==> config.mk <==
export PLATFORM = ihp-sg13g2
export DESIGN_NAME = ifm_fetch_ctrl
export DESIGN_NICKNAME = d
export VERILOG_FILES = /design/src/rtl/ifm_fetch_ctrl.sv
export SDC_FILE = /design/constraint.sdc
export NUM_CORES = 1
export LEC_CHECK = 0
export BUFFER_PORTS_ARGS = -buffer_cell sg13g2_buf_2
export CORE_ASPECT_RATIO = 1.5
export CORE_MARGIN = 18
export CORE_UTILIZATION = 62
export DETAILED_ROUTE_END_ITERATION = 10
export PLACE_DENSITY = 0.95
export SYNTH_ARGS = -nofsm -noshare
export SYNTH_HDL_FRONTEND = slang
export SYNTH_SLANG_ARGS = --single-unit
==> constraint.sdc <==
create_clock -name clk -period 2.4 [get_ports clk]
set_input_delay 0.36 -clock clk [delete_from_list [all_inputs] [get_ports clk]]
set_output_delay 0.36 -clock clk [all_outputs]
set_load 0.02 [all_outputs]
==> src/rtl/ifm_fetch_ctrl.sv <==
// ifm_fetch_ctrl
// Upstream feeder for the 3-tap IFM shift buffer. Walks a row-major IFM frame
// in a single-port SRAM (1-cycle read latency). For every output row it streams
// kernel rows 0..2 pixel-by-pixel with aligned sideband tags. A shared stall
// freezes issue and outputs; a read already in flight when the stall lands is
// parked in a 1-entry skid so no pixel is lost or duplicated.
//
// state | meaning
// ------+-----------------------------------------------------------------
// IDLE  | waiting for start; base address latched on accepted start
// RUN   | issuing one SRAM read per unstalled cycle
// DRAIN | all reads issued; waiting for in-flight / skid data to emit
// DONE  | one-cycle done pulse, then back to IDLE
module ifm_fetch_ctrl #(
    parameter int IFM_W  = 16,
    parameter int IFM_H  = 16,
    parameter int ADDR_W = 10,
    parameter int DATA_W = 8
) (
    input  logic              clk,
    input  logic              rst_n,
    input  logic              start,
    input  logic [ADDR_W-1:0] base_addr,
    input  logic              stall,
    output logic              sram_ren,
    output logic [ADDR_W-1:0] sram_addr,
    input  logic [DATA_W-1:0] sram_rdata,
    output logic [DATA_W-1:0] ifm_input,
    output logic              ifm_read,
    output logic              win_valid,
    output logic [1:0]        ky_idx,
    output logic              frame_last,
    output logic              busy,
    output logic              done
);

    localparam int COL_W = $clog2(IFM_W);
    localparam int OY_W  = $clog2(IFM_H);
    localparam logic [COL_W-1:0]  COL_MAX  = COL_W'(IFM_W - 1);
    localparam logic [OY_W-1:0]   OY_MAX   = OY_W'(IFM_H - 3);
    localparam logic [ADDR_W-1:0] ROW_STEP = ADDR_W'(IFM_W);

    typedef enum logic [1:0] {
        S_IDLE  = 2'd0,
        S_RUN   = 2'd1,
        S_DRAIN = 2'd2,
        S_DONE  = 2'd3
    } state_t;

    state_t state_q, state_d;

    logic [COL_W-1:0]  col_q, col_d;
    logic [1:0]        ky_q, ky_d;
    logic [OY_W-1:0]   oy_q, oy_d;
    logic [ADDR_W-1:0] row_base_q, row_base_d;
    logic [ADDR_W-1:0] addr_q, addr_d;

    // tag travelling alongside the read currently in the SRAM
    logic [1:0] tag_ky_q;
    logic       tag_wv_q;
    logic       tag_last_q;
    logic       rd_pend_q;

    logic [DATA_W-1:0] skid_data_q, skid_data_d;
    logic [1:0]        skid_ky_q, skid_ky_d;
    logic              skid_wv_q, skid_wv_d;
    logic              skid_last_q, skid_last_d;
    logic              skid_vld_q, skid_vld_d;

    logic [DATA_W-1:0] ifm_input_q, ifm_input_d;
    logic              ifm_read_q, ifm_read_d;
    logic              win_valid_q, win_valid_d;
    logic [1:0]        ky_idx_q, ky_idx_d;
    logic              frame_last_q, frame_last_d;

    logic issue;
    logic col_last;
    logic ky_last;
    logic oy_last;
    logic frame_end;
    logic cur_wv;

    assign issue     = (state_q == S_RUN) && !stall;
    assign col_last  = (col_q == COL_MAX);
    assign ky_last   = (ky_q == 2'd2);
    assign oy_last   = (oy_q == OY_MAX);
    assign frame_end = col_last && ky_last && oy_last;
    assign cur_wv    = (col_q >= COL_W'(2));

    // state register
    always_ff @(posedge clk or negedge rst_n) begin
        if (!rst_n) begin
            state_q <= S_IDLE;
        end else begin
            state_q <= state_d;
        end
    end

    // next-state logic; DRAIN waits for the last pixel to be consumed unstalled
    always_comb begin
        state_d = state_q;
        case (state_q)
            S_IDLE: begin
                if (start) state_d = S_RUN;
            end
            S_RUN: begin
                if (issue && frame_end) state_d = S_DRAIN;
            end
            S_DRAIN: begin
                if (!rd_pend_q && !skid_vld_q && !stall) state_d = S_DONE;
            end
            S_DONE: begin
                state_d = S_IDLE;
            end
            default: state_d = S_IDLE;
        endcase
    end

    // address walk: row_base tracks base + (oy+ky)*IFM_W without a multiplier
    always_comb begin
        col_d      = col_q;
        ky_d       = ky_q;
        oy_d       = oy_q;
        row_base_d = row_base_q;
        addr_d     = addr_q;
        if ((state_q == S_IDLE) && start) begin
            col_d      = '0;
            ky_d       = '0;
            oy_d       = '0;
            row_base_d = base_addr;
            addr_d     = base_addr;
        end else if (issue && !frame_end) begin
            if (!col_last) begin
                col_d  = col_q + COL_W'(1);
                addr_d = addr_q + ADDR_W'(1);
            end else begin
                col_d = '0;
                if (!ky_last) begin
                    ky_d       = ky_q + 2'd1;
                    row_base_d = row_base_q + ROW_STEP;
                    addr_d     = row_base_q + ROW_STEP;
                end else begin
                    ky_d       = '0;
                    oy_d       = oy_q + OY_W'(1);
                    row_base_d = row_base_q - ROW_STEP;
                    addr_d     = row_base_q - ROW_STEP;
                end
            end
        end
    end

    // counter and address registers
    always_ff @(posedge clk or negedge rst_n) begin
        if (!rst_n) begin
            col_q      <= '0;
            ky_q       <= '0;
            oy_q       <= '0;
            row_base_q <= '0;
            addr_q     <= '0;
        end else begin
            col_q      <= col_d;
            ky_q       <= ky_d;
            oy_q       <= oy_d;
            row_base_q <= row_base_d;
            addr_q     <= addr_d;
        end
    end

    // tag pipeline stage matching the SRAM read latency
    always_ff @(posedge clk or negedge rst_n) begin
        if (!rst_n) begin
            rd_pend_q  <= 1'b0;
            tag_ky_q   <= '0;
            tag_wv_q   <= 1'b0;
            tag_last_q <= 1'b0;
        end else begin
            rd_pend_q <= issue;
            if (issue) begin
                tag_ky_q   <= ky_q;
                tag_wv_q   <= cur_wv;
                tag_last_q <= frame_end;
            end
        end
    end

    // return path: park in-flight data under stall, otherwise drain skid first
    always_comb begin
        skid_data_d  = skid_data_q;
        skid_ky_d    = skid_ky_q;
        skid_wv_d    = skid_wv_q;
        skid_last_d  = skid_last_q;
        skid_vld_d   = skid_vld_q;
        ifm_input_d  = ifm_input_q;
        ifm_read_d   = ifm_read_q;
        win_valid_d  = win_valid_q;
        ky_idx_d     = ky_idx_q;
        frame_last_d = frame_last_q;
        if (stall) begin
            if (rd_pend_q) begin
                skid_data_d = sram_rdata;
                skid_ky_d   = tag_ky_q;
                skid_wv_d   = tag_wv_q;
                skid_last_d = tag_last_q;
                skid_vld_d  = 1'b1;
            end
        end else if (skid_vld_q) begin
            ifm_input_d  = skid_data_q;
            ifm_read_d   = 1'b1;
            win_valid_d  = skid_wv_q;
            ky_idx_d     = skid_ky_q;
            frame_last_d = skid_last_q;
            skid_vld_d   = 1'b0;
        end else if (rd_pend_q) begin
            ifm_input_d  = sram_rdata;
            ifm_read_d   = 1'b1;
            win_valid_d  = tag_wv_q;
            ky_idx_d     = tag_ky_q;
            frame_last_d = tag_last_q;
        end else begin
            ifm_read_d   = 1'b0;
            win_valid_d  = 1'b0;
            ky_idx_d     = '0;
            frame_last_d = 1'b0;
        end
    end

    // skid and output registers
    always_ff @(posedge clk or negedge rst_n) begin
        if (!rst_n) begin
            skid_data_q  <= '0;
            skid_ky_q    <= '0;
            skid_wv_q    <= 1'b0;
            skid_last_q  <= 1'b0;
            skid_vld_q   <= 1'b0;
            ifm_input_q  <= '0;
            ifm_read_q   <= 1'b0;
            win_valid_q  <= 1'b0;
            ky_idx_q     <= '0;
            frame_last_q <= 1'b0;
        end else begin
            skid_data_q  <= skid_data_d;
            skid_ky_q    <= skid_ky_d;
            skid_wv_q    <= skid_wv_d;
            skid_last_q  <= skid_last_d;
            skid_vld_q   <= skid_vld_d;
            ifm_input_q  <= ifm_input_d;
            ifm_read_q   <= ifm_read_d;
            win_valid_q  <= win_valid_d;
            ky_idx_q     <= ky_idx_d;
            frame_last_q <= frame_last_d;
        end
    end

    assign sram_ren   = issue;
    assign sram_addr  = addr_q;
    assign ifm_input  = ifm_input_q;
    assign ifm_read   = ifm_read_q;
    assign win_valid  = win_valid_q;
    assign ky_idx     = ky_idx_q;
    assign frame_last = frame_last_q;
    assign busy       = (state_q != S_IDLE);
    assign done       = (state_q == S_DONE);

endmodule

# Yosys cells after proc, flatten, opt, wreduce, memory -nomap -nowiden
# Index checks and enable logic that the tools add are counted.
# classes
n_div,0
reduce_logical,23
n_mux,34
addsub,6
bitwise_logic,1
eq_ne,10
shift,0
n_lt_le_gt_ge,1
n_mul,0
# op_table
op,n
two-way mux 10 bit,7
two-way mux 4 bit,7
two-way mux 2 bit,9
two-way mux 8 bit,2
adder 10 x 1 -> 10 bit (second input constant),1
adder 10 x 5 -> 10 bit (second input constant),1
nonzero test 2 bit,5
subtractor 10 x 5 -> 10 bit (second input constant),1
adder 4 x 1 -> 4 bit (second input constant),2
equality test 4 bit (second input constant),2
logical AND 1 bit,8
two-way mux 1 bit,8
one-hot mux 2 bit (4 select lines),1
equality test 2 bit (second input constant),3
AND reduction 2 bit,3
AND reduction 3 bit,2
>= comparator 4 x 2 -> 1 bit (second input constant),1
zero test 1 bit,4
inequality test 2 x 1 -> 1 bit (second input constant),2
inequality test 2 bit (second input constant),2
adder 2 x 1 -> 2 bit (second input constant),1
equality test 2 x 1 -> 1 bit (second input constant),1
zero test 2 bit,1
inverter 1 bit,1
# totals
reg_bits,63
word_cells,95
latch_bits,0
rom_bits,0
memories,0
mem_bits_rw,0
input_bits,22

# Logic depth before layout (Yosys ltp)
# Gate-level depths: netlist (run 1).
# logic_depth
word_depth,7
mapped_depth,8

# Worst setup path before layout (run 1)
# No wires, ideal clock.
# synth_path
path_type,input-to-reg
startpoint,in stall
endpoint,reg addr_q[9] (netlist: sram_addr[9])
stages,8
t_arrival_ns,1.110
required_ns,2.262
slack_ns,1.152
setup_ns,0.138
path_cell_list,nand2b_1 nand2b_1 buf_4 inv_1 buf_4 nand2_1 nor3_1 a221oi_1
# synth_between
elab_chain_cells,4
# synth_lines
item,line,text
start: declaration,24,"input logic stall,"
zero test 1 bit,83,assign issue = (state_q == S_RUN) && !stall;
logical AND 1 bit,83,
via sram_ren,25,"output logic sram_ren,"
logical AND 1 bit,132,end else if (issue && !frame_end) begin
nonzero test 2 bit (no source line),n/a,
end signal: assignment,165,addr_q <= addr_d;
end: declaration,56,"logic [ADDR_W-1:0] addr_q, addr_d;"
# The timed path passes the listed nets, and every way through them passes these cells.
# A chain may end at the register's enable or synchronous reset.

# Worst setup path in the final report (run 1)
# layout_path
startpoint,reg state_q[0]
endpoint,reg addr_q[5] (netlist: sram_addr[5])
# layout_between
elab_chain_cells,4
# layout_lines
item,line,text
start: declaration,50,"state_t state_q, state_d;"
start signal: assignment,95,state_q <= state_d;
equality test 2 x 1 -> 1 bit,83,
logical AND 1 bit,83,
logical AND 1 bit,132,
nonzero test 2 bit (no source line),n/a,
# Several ways; a longest one is shown, not always the timed one.

==> out/results.ini, run 1 <==
[cells_and_area]
antenna_cells_inserted = 0
layout.cells.most_common = sg13g2_dfrbpq_1
share_of_cells_above_drive_strength_1 = 0.176
nets = 431
commonest_non_fill_non_tap_cells_in_the_layout = 63 x sg13g2_dfrbpq_1, 47 x sg13g2_buf_2, 38 x sg13g2_o21ai_1
area.growth.synth_to_final_pct = 14.4

[timing]
hold_violation_total_from_the_final_report = 0
finalWorstPathRequiredPeriod_ps = 1670
max-slew-margin-rel = 0.802
final_setup_margin_ps = 727
grt_setup_unrepaired = false
report.final.setup_viol = 0
worst-slew-pin-transition_ps = 496
fin_worst_skew_ps = 5.74
fanout_violations = 1
timing.fmax_ghz = 0.598
finalSetupTns_ps = 0
final.period_utilization = 0.697
maxSlewViolCount = 0

[route]
metal4WireLength_mm = 1.48
remaining_drc_errors = 0
wl_on_metal2_mm = 6.08
violation_count_after_the_first_detailed_route_iteration = 347
via_count = 2926
antenna_left = 0
drt_pre_antenna_iters = 5
metal3_length_mm = 4.32
totalWireLength_mm = 11.9
via_per_inst = 7.17
detail_route.wl_per_cell_um = 29.2

[clocking]
cts-root-buf = sg13g2_buf_4
cts_max_path_buffers = 2
clock_buffers_created_by_tritoncts = 17
clk_latency_worst_skew_pair_ps = 330
cts_resized = 0
clk_pin_slew_ps = 30
cts_sinks = 63
tritoncts = built
postCtsSetupBuffers = 0
holdBufCountCts = 0
cts-htree-levels = 4

[setup_path]
critical_path_class = flip-flop to flip-flop
worst-endpoint-required_ps = 2580
critPathSlowestCell = sg13g2_o21ai_1
max_stage_delay_ps = 300
crit_chain = nand2b_1, nand2b_1, buf_1, buf_1, o21ai_1, o21ai_1, a221oi_1
timing.critical_path.buf_inv = 2
crit_path_end_kind = flip-flop
worst-path-max-fanout = 8
data_arrival_time_at_the_worst_slack_endpoint_ps = 1850
worstSetupStartpointType = flip-flop
cpLargestDelayFamily = compound AO/OA/AOI/OAI gates

[yosys]
netlist_instances = 335
yosys_warnings = 1
mux_cell_area_share_after_synthesis = 0.0529
synthesis.area_sq_um = 5870
synth_area_per_cell_sq_um = 17.5
ys_seq_area_frac = 0.526
synth_register_bits = 63
post_syn_nets = 357
synthXorXnorAreaFrac = 0.0322
synth_comb_area_leader = simple AND/OR/NAND/NOR gates
yosysUniqueCellTypes = 34
synth_compound_area_frac = 0.138
simple_gate_share_of_the_synthesized_area = 0.216

[floorplanning]
die_outline_area_sq_um = 17900
nWellTaps = 0
placeableCoreArea_sq_um = 9220
chipWidth_um = 115
floorplan.initialDensity = 0.636
row_count = 31
floorplan.die.height_um = 155
io_pins = 48

[run_status]
status = complete, but fails checks
failed_checks = fanout limit

[global_route]
grt_first_pass_wirelength_mm = 18.9
first_global_vias = 2811
grt_start_max_net_pins = 17
initial_antenna_violation_count = 0
track_usage = 0.0956
grt_remaining_overflow = 0

[power]
vdd.ir_drop.worst_v = 0.00305
pwr_density_cell_nw_per_um2 = 500
power.leakage_nw = 207

[place]
portBuffers = 47
dpl.hpwl_mm = 8.93
detailedPlace.worstSlack_ps = 649
gp_congestion = 0.496

[flow_run]
number_of_max_capacitance_violations_reported = 0

[min_path]
worst_min_delay_path_category = primary input to flip-flop

## stage by stage
stage | total power, mW | utilization | std cells | hold slack, ps | area, sq um
3_5_place_dp | 2.57 | 0.685 | 390 | 276 | 6320
6_report | 3.35 | 0.728 | 408 | 205 | 6720
2_1_floorplan | 2.33 | - | 335 | 263 | 5870
4_1_cts | 3.36 | 0.728 | 408 | 196 | 6720
5_1_grt | 3.49 | 0.728 | 408 | 200 | 6720
3_3_place_gp | 2.53 | 0.685 | 390 | 270 | 6320
## worst reg2reg max path, stage delays in order (launching register included)
cell	delay, ps
sg13g2_dfrbpq_1	260
sg13g2_nand2b_1	180
sg13g2_nand2b_1	170
sg13g2_buf_1	160
sg13g2_buf_1	190
sg13g2_o21ai_1	300
sg13g2_o21ai_1	100
sg13g2_a221oi_1	160
## state kept, by name, summed over array words and instances (netlist names)
signal	flops
row_base_q	10
sram_addr	10
ifm_input	8
skid_data_q	8
col_q	4
oy_q	4
ky_idx	2
ky_q	2
skid_ky_q	2
state_q	2
tag_ky_q	2
frame_last	1
ifm_read	1
rd_pend_q	1
skid_last_q	1
skid_vld_q	1
skid_wv_q	1
tag_last_q	1
tag_wv_q	1
win_valid	1
## cells in the mapped netlist
cell / instances / area share
sg13g2_o21ai_1: 38 / 0.059
sg13g2_nand2_1: 27 / 0.033
sg13g2_buf_4: 4 / 0.0099
sg13g2_inv_1: 8 / 0.0074
sg13g2_and2_1: 12 / 0.019
sg13g2_a22oi_1: 21 / 0.039
sg13g2_a21oi_2: 1 / 0.0025
sg13g2_a21o_1: 4 / 0.0087
sg13g2_mux2_2: 1 / 0.0034
sg13g2_a221oi_1: 2 / 0.0049
sg13g2_a21oi_1: 16 / 0.025
sg13g2_nor2b_1: 11 / 0.017
sg13g2_or3_2: 1 / 0.0025
sg13g2_mux2_1: 16 / 0.049
sg13g2_and4_1: 6 / 0.015
sg13g2_or2_1: 4 / 0.0062
sg13g2_or3_1: 3 / 0.0065
sg13g2_nor4_2: 1 / 0.0037
sg13g2_xnor2_1: 7 / 0.017
sg13g2_nor3_1: 15 / 0.023
sg13g2_nand2b_1: 7 / 0.011
sg13g2_nor2_1: 17 / 0.021
sg13g2_dfrbpq_1: 63 / 0.53
sg13g2_buf_1: 10 / 0.012
sg13g2_nand4_1: 5 / 0.0093
sg13g2_or2_2: 2 / 0.0037
sg13g2_nand3b_1: 7 / 0.015
sg13g2_nand3_1: 8 / 0.012
sg13g2_nor2_2: 1 / 0.0019
sg13g2_nand2b_2: 1 / 0.0025
sg13g2_xor2_1: 6 / 0.015
sg13g2_and3_1: 2 / 0.0043
sg13g2_nor4_1: 5 / 0.0093
sg13g2_buf_2: 3 / 0.0046
## metal layers
metal	share of wire	GRT usage
Metal2	0.51	0.278
Metal3	0.36	0.117
Metal4	0.12	0.0135
Metal5	0.0046	0
## cell families after synthesis
logic type | after synthesis
AOI/OAI and AO/OA | 82
xor gates and xnor gates | 13
buffers and inverters | 25
DFF | 63
muxes | 17
and+or+nand+nor | 135
## layout make-up
class	count	area, sq um
flip-flops and latches	63	3090
multi-input cells	247	2580
fillers	382	2510
repair buffers	72	608
clock buffers	17	392
inverters	8	43.5
clock inverters	1	5.44
## path summary, 6_finish.rpt
| check | start | endpoint | slack [ps] | depth (start not counted) |
|---|---|---|---|---|
| setup / recovery | state_q[0] | sram_addr[5] | 730 | 7 |
| hold / removal | base_addr[4] | row_base_q[4] | 200 | 3 |
| setup reg to reg | state_q[0] | sram_addr[5] | 730 | 7 |
| hold reg to reg | ifm_input[2] | ifm_input[2] | 280 | 2 |
| max in group asynchronous | rst_n | row_base_q[4] | 1560 | 3 |
| min in group asynchronous | rst_n | col_q[2] | 260 | 1 |
## power by group
part	internal (mW)	total (mW)	switching (mW)
Sequential	1.77	1.96	0.185
Clock	0.502	0.787	0.285
Combinational	0.292	0.609	0.317
Note: power is estimated with default switching activity, not from simulation.
==> run 2, diff against run 1 <==
Settings changed: CORE_UTILIZATION 62 to 57, PLACE_DENSITY 0.95 to 0.93.
Clock period 2.4 ns to 1.55 ns, I/O delays scaled along.
==> run 2 against run 1 <==
  * The flow still finishes with violations (fanout limit)
  * First-iteration DRC count decreased by 6.3%
  * Clock power increased by 55%
  * Sequential share of layout area decreased by 0.53 points
  * Worst setup slack got worse by 630 ps
  * Highest routed layer unchanged
  * Largest power group unchanged
  * Combinational power increased by 56%
  * Count of clock-buffer cells in the layout unchanged
  * Core utilization decreased by 4.8 points
  * Worst hold slack got worse by 110 ps
  * Register-to-register slack got worse by 610 ps
  * Flip-flop and latch count unchanged
  * Critical path depth decreased by 2
  * Largest cell class unchanged
==> out/results.ini, run 2 (same netlist as run 1, synthesis figures left out) <==
[run_status]
status = complete, but fails checks
failed_checks = fanout limit

[cells_and_area]
fillerInstances = 456  ; +19%
area.growth.synth_to_final_pct = 15.8
share_of_cells_above_drive_strength_1 = 0.186  ; +0.00907
nets = 438  ; +1.6%
antenna_cells_inserted = 0  ; unchanged
commonest_non_fill_non_tap_cells_in_the_layout = 63 x sg13g2_dfrbpq_1, 49 x sg13g2_buf_2, 38 x sg13g2_o21ai_1
layout.cells.most_common = sg13g2_dfrbpq_1
multi_input_comb_area_sq_um = 2590  ; +0.21%
seqCellArea_sq_um = 3090  ; unchanged
final_design_area_no_fill_sq_um = 6790  ; +1.2%

[clocking]
tritoncts = built
clk_pin_slew_ps = 30  ; about the same
cts-root-buf = sg13g2_buf_4
postCtsSetupBuffers = 0  ; unchanged
holdBufCountCts = 0  ; unchanged
clock_buffers_created_by_tritoncts = 17  ; unchanged
cts_sinks = 63  ; unchanged
cts-htree-levels = 4  ; unchanged
cts_max_path_buffers = 2  ; unchanged
clk_latency_worst_skew_pair_ps = 330  ; about the same

[global_route]
initial_antenna_violation_count = 0  ; unchanged
track_usage = 0.0897  ; -0.00591
grt_remaining_overflow = 0  ; unchanged
grt_start_max_net_pins = 17  ; unchanged
first_global_vias = 2789  ; -0.78%
grt_first_pass_wirelength_mm = 18.8  ; -0.34%

[power]
power.leakage_nw = 248  ; +20%
pwr_density_cell_nw_per_um2 = 767  ; +53%
vdd.ir_drop.worst_v = 0.00620  ; +100%

[route]
via_count = 2874  ; -1.8%
via_per_inst = 6.93  ; -3.4%
drt_pre_antenna_iters = 4  ; -1
totalWireLength_mm = 12.0  ; +0.49%
violation_count_after_the_first_detailed_route_iteration = 325  ; -6.3%
antenna_left = 0  ; unchanged
remaining_drc_errors = 0  ; unchanged
detail_route.wl_per_cell_um = 28.9  ; -1.2%

[setup_path]
worst-endpoint-required_ps = 1320  ; -1260 ps
data_arrival_time_at_the_worst_slack_endpoint_ps = 1220  ; -630 ps
cpLargestDelayFamily = buffers and inverters
crit_path_end_kind = output pin
max_stage_delay_ps = 250  ; -50 ps
critical_path_class = flip-flop to output pin
critical_path.reg2reg.startpoint = state_q[0]
worst-path-max-fanout = 8  ; unchanged
r2r_end = sram_addr[2]
worstSetupStartpointType = flip-flop
crit_chain = nand2b_1, nand2b_2, inv_2, buf_1, buf_2
timing.critical_path.buf_inv = 3  ; +1
reg2reg_slack_ps = 120  ; -610 ps
critPathSlowestCell = sg13g2_dfrbpq_1
r2r_cells = 6  ; -1

[floorplanning]
floorplan.die.height_um = 160  ; +3.3%
placeableCoreArea_sq_um = 9990  ; +8.3%
nWellTaps = 0  ; unchanged
io_pins = 48  ; unchanged
chipWidth_um = 119  ; +3.0%
floorplan.initialDensity = 0.588  ; -0.0485
row_count = 32  ; +3.2%
die_outline_area_sq_um = 19000  ; +6.4%

[timing]
worst-slew-pin-transition_ps = 369  ; -126 ps
finalSetupTns_ps = 0  ; unchanged
finalWorstPathRequiredPeriod_ps = 1460
hold_violation_total_from_the_final_report = 0  ; unchanged
report.final.setup_viol = 0  ; unchanged
timing.fmax_ghz = 0.686
final.period_utilization = 0.940
maxSlewViolCount = 0  ; unchanged
fin_worst_skew_ps = 5.80  ; +0.0548 ps
max-slew-margin-rel = 0.853  ; +0.0504
fanout_violations = 1  ; unchanged

[place]
portBuffers = 47  ; unchanged
dpl.hpwl_mm = 9.20  ; +3.0%
detailed_place.area_sq_um = 6390  ; +1.1%
gp_congestion = 0.511  ; +3.0%

[min_path]
timing.hold.worst.start = base_addr[4]
min_delay_path_depth = 3  ; unchanged
worstHoldEndpoint = row_base_q[4]
worst_min_delay_path_category = primary input to flip-flop

[flow_run]
number_of_max_capacitance_violations_reported = 0  ; unchanged

==> run 2: cell count changes in the layout (fill, tap and decap cells not counted), sizes merged <==
cell	change
buf	+7
==> run 2: layer usage <==
| layer | GRT usage | vias up | wire [um] |
|---|---|---|---|
| Metal5 | 0 | - | 14 |
| Metal3 | 0.116 | 154 | 4440 |
| Metal4 | 0.00707 | 2 | 1120 |
| Metal1 | - | 1413 | - |
| Metal2 | 0.252 | 1305 | 6420 |
==> run 2: what timing repair did <==
action                                  CTS  global route
hold endpoints to repair                  0             0
endpoints found under the setup margin    1             1
resized for setup                         1             1
==> run 2: final cells by class <==
cell class,count,area share
Clock buffer,17,0.0577
Clock inverter,1,0.000801
Inverter,8,0.00668
Multi-Input combinational cell,247,0.381
Sequential cell,63,0.454
Timing Repair Buffer,79,0.0999
==> run 2: worst min-delay path: cells and delay by family <==
kind / cells / cell delay [ps]
AO/OA/AOI/OAI: 1 / 40
buffers and inverters: 1 / 70
AND/OR/NAND/NOR: 1 / 40
==> run 2: worst max-delay path by stage <==
stage                         endpoint       start  cells past startpoint  slack (ps)
after detailed placement  sram_addr[2]       start                      7         170
after global routing          sram_ren  state_q[0]                      5          -9
after floorplan           sram_addr[9]       stall                      8         430
final                         sram_ren  state_q[0]                      5          90
after global placement    sram_addr[1]       start                      7         190
after CTS                     sram_ren  state_q[0]                      5          60
==> run 2: through the flow <==
step                power [mW]  hold WS, ps   util  setup WS (ps)  instances
finish                    5.21         90.0  0.680           93.0        415
global route              5.43         72.6  0.680          -9.08        415
CTS                       5.21         70.3  0.680           61.5        415
detailed placement        3.98          275  0.640            171        397
global placement          3.91          270  0.640            186        397
floorplan                 3.61          263      -            429        335
==> run 2: power by group <==
group / switching, mW / total, mW / internal (mW)
Sequential: 0.293 / 3.04 / 2.75
Combinational: 0.494 / 0.950 / 0.456
Clock: 0.444 / 1.22 / 0.777
Total: 1.23 / 5.21 / 3.98
==> run 3, diff against run 2 <==
Settings changed: PLACE_DENSITY 0.93 to unset, PLACE_DENSITY_LB_ADDON set to 0.15.
==> run 3 against run 2 <==
  * The run still ends with fanout limit unresolved
  * Global-route usage down 0.58 points
  * Critical path type unchanged
  * Count of clock-buffer cells in the layout unchanged
  * Clock skew about the same
  * Highest routed layer unchanged
  * Die area unchanged
==> out/results.ini, run 3 (same netlist as run 1, synthesis figures left out) <==
[clocking]
clock_buffers_created_by_tritoncts = 17  ; unchanged
clk_pin_slew_ps = 30  ; about the same
cts_sinks = 63  ; unchanged
tritoncts = built
cts-htree-levels = 4  ; unchanged
holdBufCountCts = 0  ; unchanged
cts_max_path_buffers = 2  ; unchanged
cts-root-buf = sg13g2_buf_4
clk_latency_worst_skew_pair_ps = 330  ; about the same

[cells_and_area]
area.growth.synth_to_final_pct = 15.7  ; about the same
nets = 437  ; -0.23%
commonest_non_fill_non_tap_cells_in_the_layout = 63 x sg13g2_dfrbpq_1, 50 x sg13g2_buf_2, 38 x sg13g2_o21ai_1
share_of_cells_above_drive_strength_1 = 0.188  ; +0.00286
fillerInstances = 488  ; +7.0%
layout.cells.most_common = sg13g2_dfrbpq_1
antenna_cells_inserted = 0  ; unchanged

[setup_path]
worst-path-max-fanout = 7  ; -1
crit_path_end_kind = output pin
worst-endpoint-required_ps = 1320  ; about the same
critical_path.reg2reg.startpoint = state_q[0]
critical_path_class = flip-flop to output pin
worstSetupStartpointType = flip-flop
data_arrival_time_at_the_worst_slack_endpoint_ps = 1190  ; -30 ps
worstSetupStartpoint = state_q[0]

[timing]
final.period_utilization = 0.917  ; -0.0229
timing.fmax_ghz = 0.703  ; +2.5%
fanout_violations = 1  ; unchanged
report.final.setup_viol = 0  ; unchanged
worst-slew-pin-transition_ps = 403  ; +33.5 ps
fin_worst_skew_ps = 6.03  ; +0.232 ps
maxSlewViolCount = 0  ; unchanged
grt_setup_unrepaired = false
finalWorstPathRequiredPeriod_ps = 1420  ; -35.5 ps
hold_violation_total_from_the_final_report = 0  ; unchanged
finalSetupTns_ps = 0  ; unchanged
max-slew-margin-rel = 0.839  ; -0.0134

[route]
drt_pre_antenna_iters = 4  ; unchanged
via_per_inst = 6.57  ; -5.1%
detail_route.wl_per_cell_um = 27.0  ; -6.7%
antenna_left = 0  ; unchanged
remaining_drc_errors = 0  ; unchanged
wl_on_metal2_mm = 6.39  ; -0.47%
metal4WireLength_um = 289  ; -74%
metal3_length_mm = 4.48  ; +0.95%
violation_count_after_the_first_detailed_route_iteration = 173  ; -47%
totalWireLength_mm = 11.2  ; -6.9%
via_count = 2721  ; -5.3%

[place]
portBuffers = 47  ; unchanged
dpl.hpwl_mm = 8.71  ; -5.3%
gp_congestion = 0.476  ; -6.8%

[floorplanning]
row_count = 32  ; unchanged
floorplan.initialDensity = 0.588  ; unchanged
io_pins = 48  ; unchanged
die_outline_area_sq_um = 19000  ; unchanged
chipWidth_um = 119  ; unchanged
placeableCoreArea_sq_um = 9990  ; unchanged
floorplan.die.height_um = 160  ; unchanged
nWellTaps = 0  ; unchanged

[global_route]
initial_antenna_violation_count = 0  ; unchanged
grt_remaining_overflow = 0  ; unchanged
grt_first_pass_wirelength_mm = 17.6  ; -6.7%
grt_start_max_net_pins = 17  ; unchanged
first_global_vias = 2703  ; -3.1%
track_usage = 0.0839  ; -0.00583

[power]
vdd.ir_drop.worst_v = 0.00559  ; -9.7%
pwr_density_cell_nw_per_um2 = 761  ; -0.73%
power.leakage_nw = 241  ; -3.2%
power_mw = 5.17  ; -0.78%

[run_status]
failed_checks = fanout limit
status = complete, but fails checks

[flow_run]
number_of_max_capacitance_violations_reported = 0  ; unchanged

[min_path]
timing.hold.worst.start = base_addr[4]
worst_min_delay_path_category = primary input to flip-flop

==> run 3: changes by cell type in the layout (fill, tap and decap cells not counted) <==
cell | before | now
sg13g2_buf_1 | 29 | 26
sg13g2_buf_2 | 49 | 50
sg13g2_buf_4 | 1 | 2
sg13g2_nand2b_1 | 6 | 7
sg13g2_nand2b_2 | 2 | 1
==> run 3: path summary, 6_finish.rpt <==
kind	depth (start not counted)	to	slack, ps
worst max-delay path	5	sram_ren	130
worst min-delay path	3	row_base_q[4]	80
worst max register to register	4	sram_addr[9]	140
worst min register to register	2	ifm_input[7]	280
max in group asynchronous	3	tag_ky_q[0]	960
min in group asynchronous	1	sram_addr[7]	150
==> run 3: cell type report <==
class | count | area (sq um) | area share
clock buffer | 17 | 392 | 0.0577
clock inverter | 1 | 5.44 | 0.000802
inverter | 8 | 45.4 | 0.00668
multi-input combinational | 247 | 2580 | 0.380
sequential | 63 | 3090 | 0.455
timing repair buffer | 78 | 680 | 0.100
==> run 3: through the flow <==
step | cells | hold slack [ps] | util | instance area (sq um) | setup slack (ps)
2_1_floorplan | 335 | 263 | - | 5870 | 429
3_3_place_gp | 396 | 270 | 0.640 | 6390 | 165
3_5_place_dp | 396 | 275 | 0.640 | 6390 | 148
4_1_cts | 414 | 69.4 | 0.680 | 6790 | 11.0
5_1_grt | 414 | 61.9 | 0.680 | 6790 | 14.4
6_report | 414 | 76.5 | 0.680 | 6790 | 128
==> run 3: power by group <==
group,switching (mW),internal [mW]
logic,0.472,0.456
clock network,0.441,0.777
registers,0.278,2.74
==> run 3: critical path, stage by stage, from the launching register on <==
cell             delay [ps]
sg13g2_dfrbpq_1         240
sg13g2_nand2b_1         100
sg13g2_nand2b_1         160
sg13g2_inv_2            100
sg13g2_buf_2            140
sg13g2_buf_2            120
==> run 3: what timing repair did <==
action | 4_1_cts | 5_1_grt
setup endpoints to repair | 0 | 1
resized for setup | 0 | 2
setup buffers | 0 | 0
==> run 3: routing by layer <==
layer | vias to the layer above | GRT usage | share of wire
Metal1 | 1410 | - | -
Metal2 | 1229 | 0.229 | 0.57
Metal3 | 80 | 0.119 | 0.40
Metal4 | 2 | 0 | 0.026
Metal5 | - | 0 | 0.00018
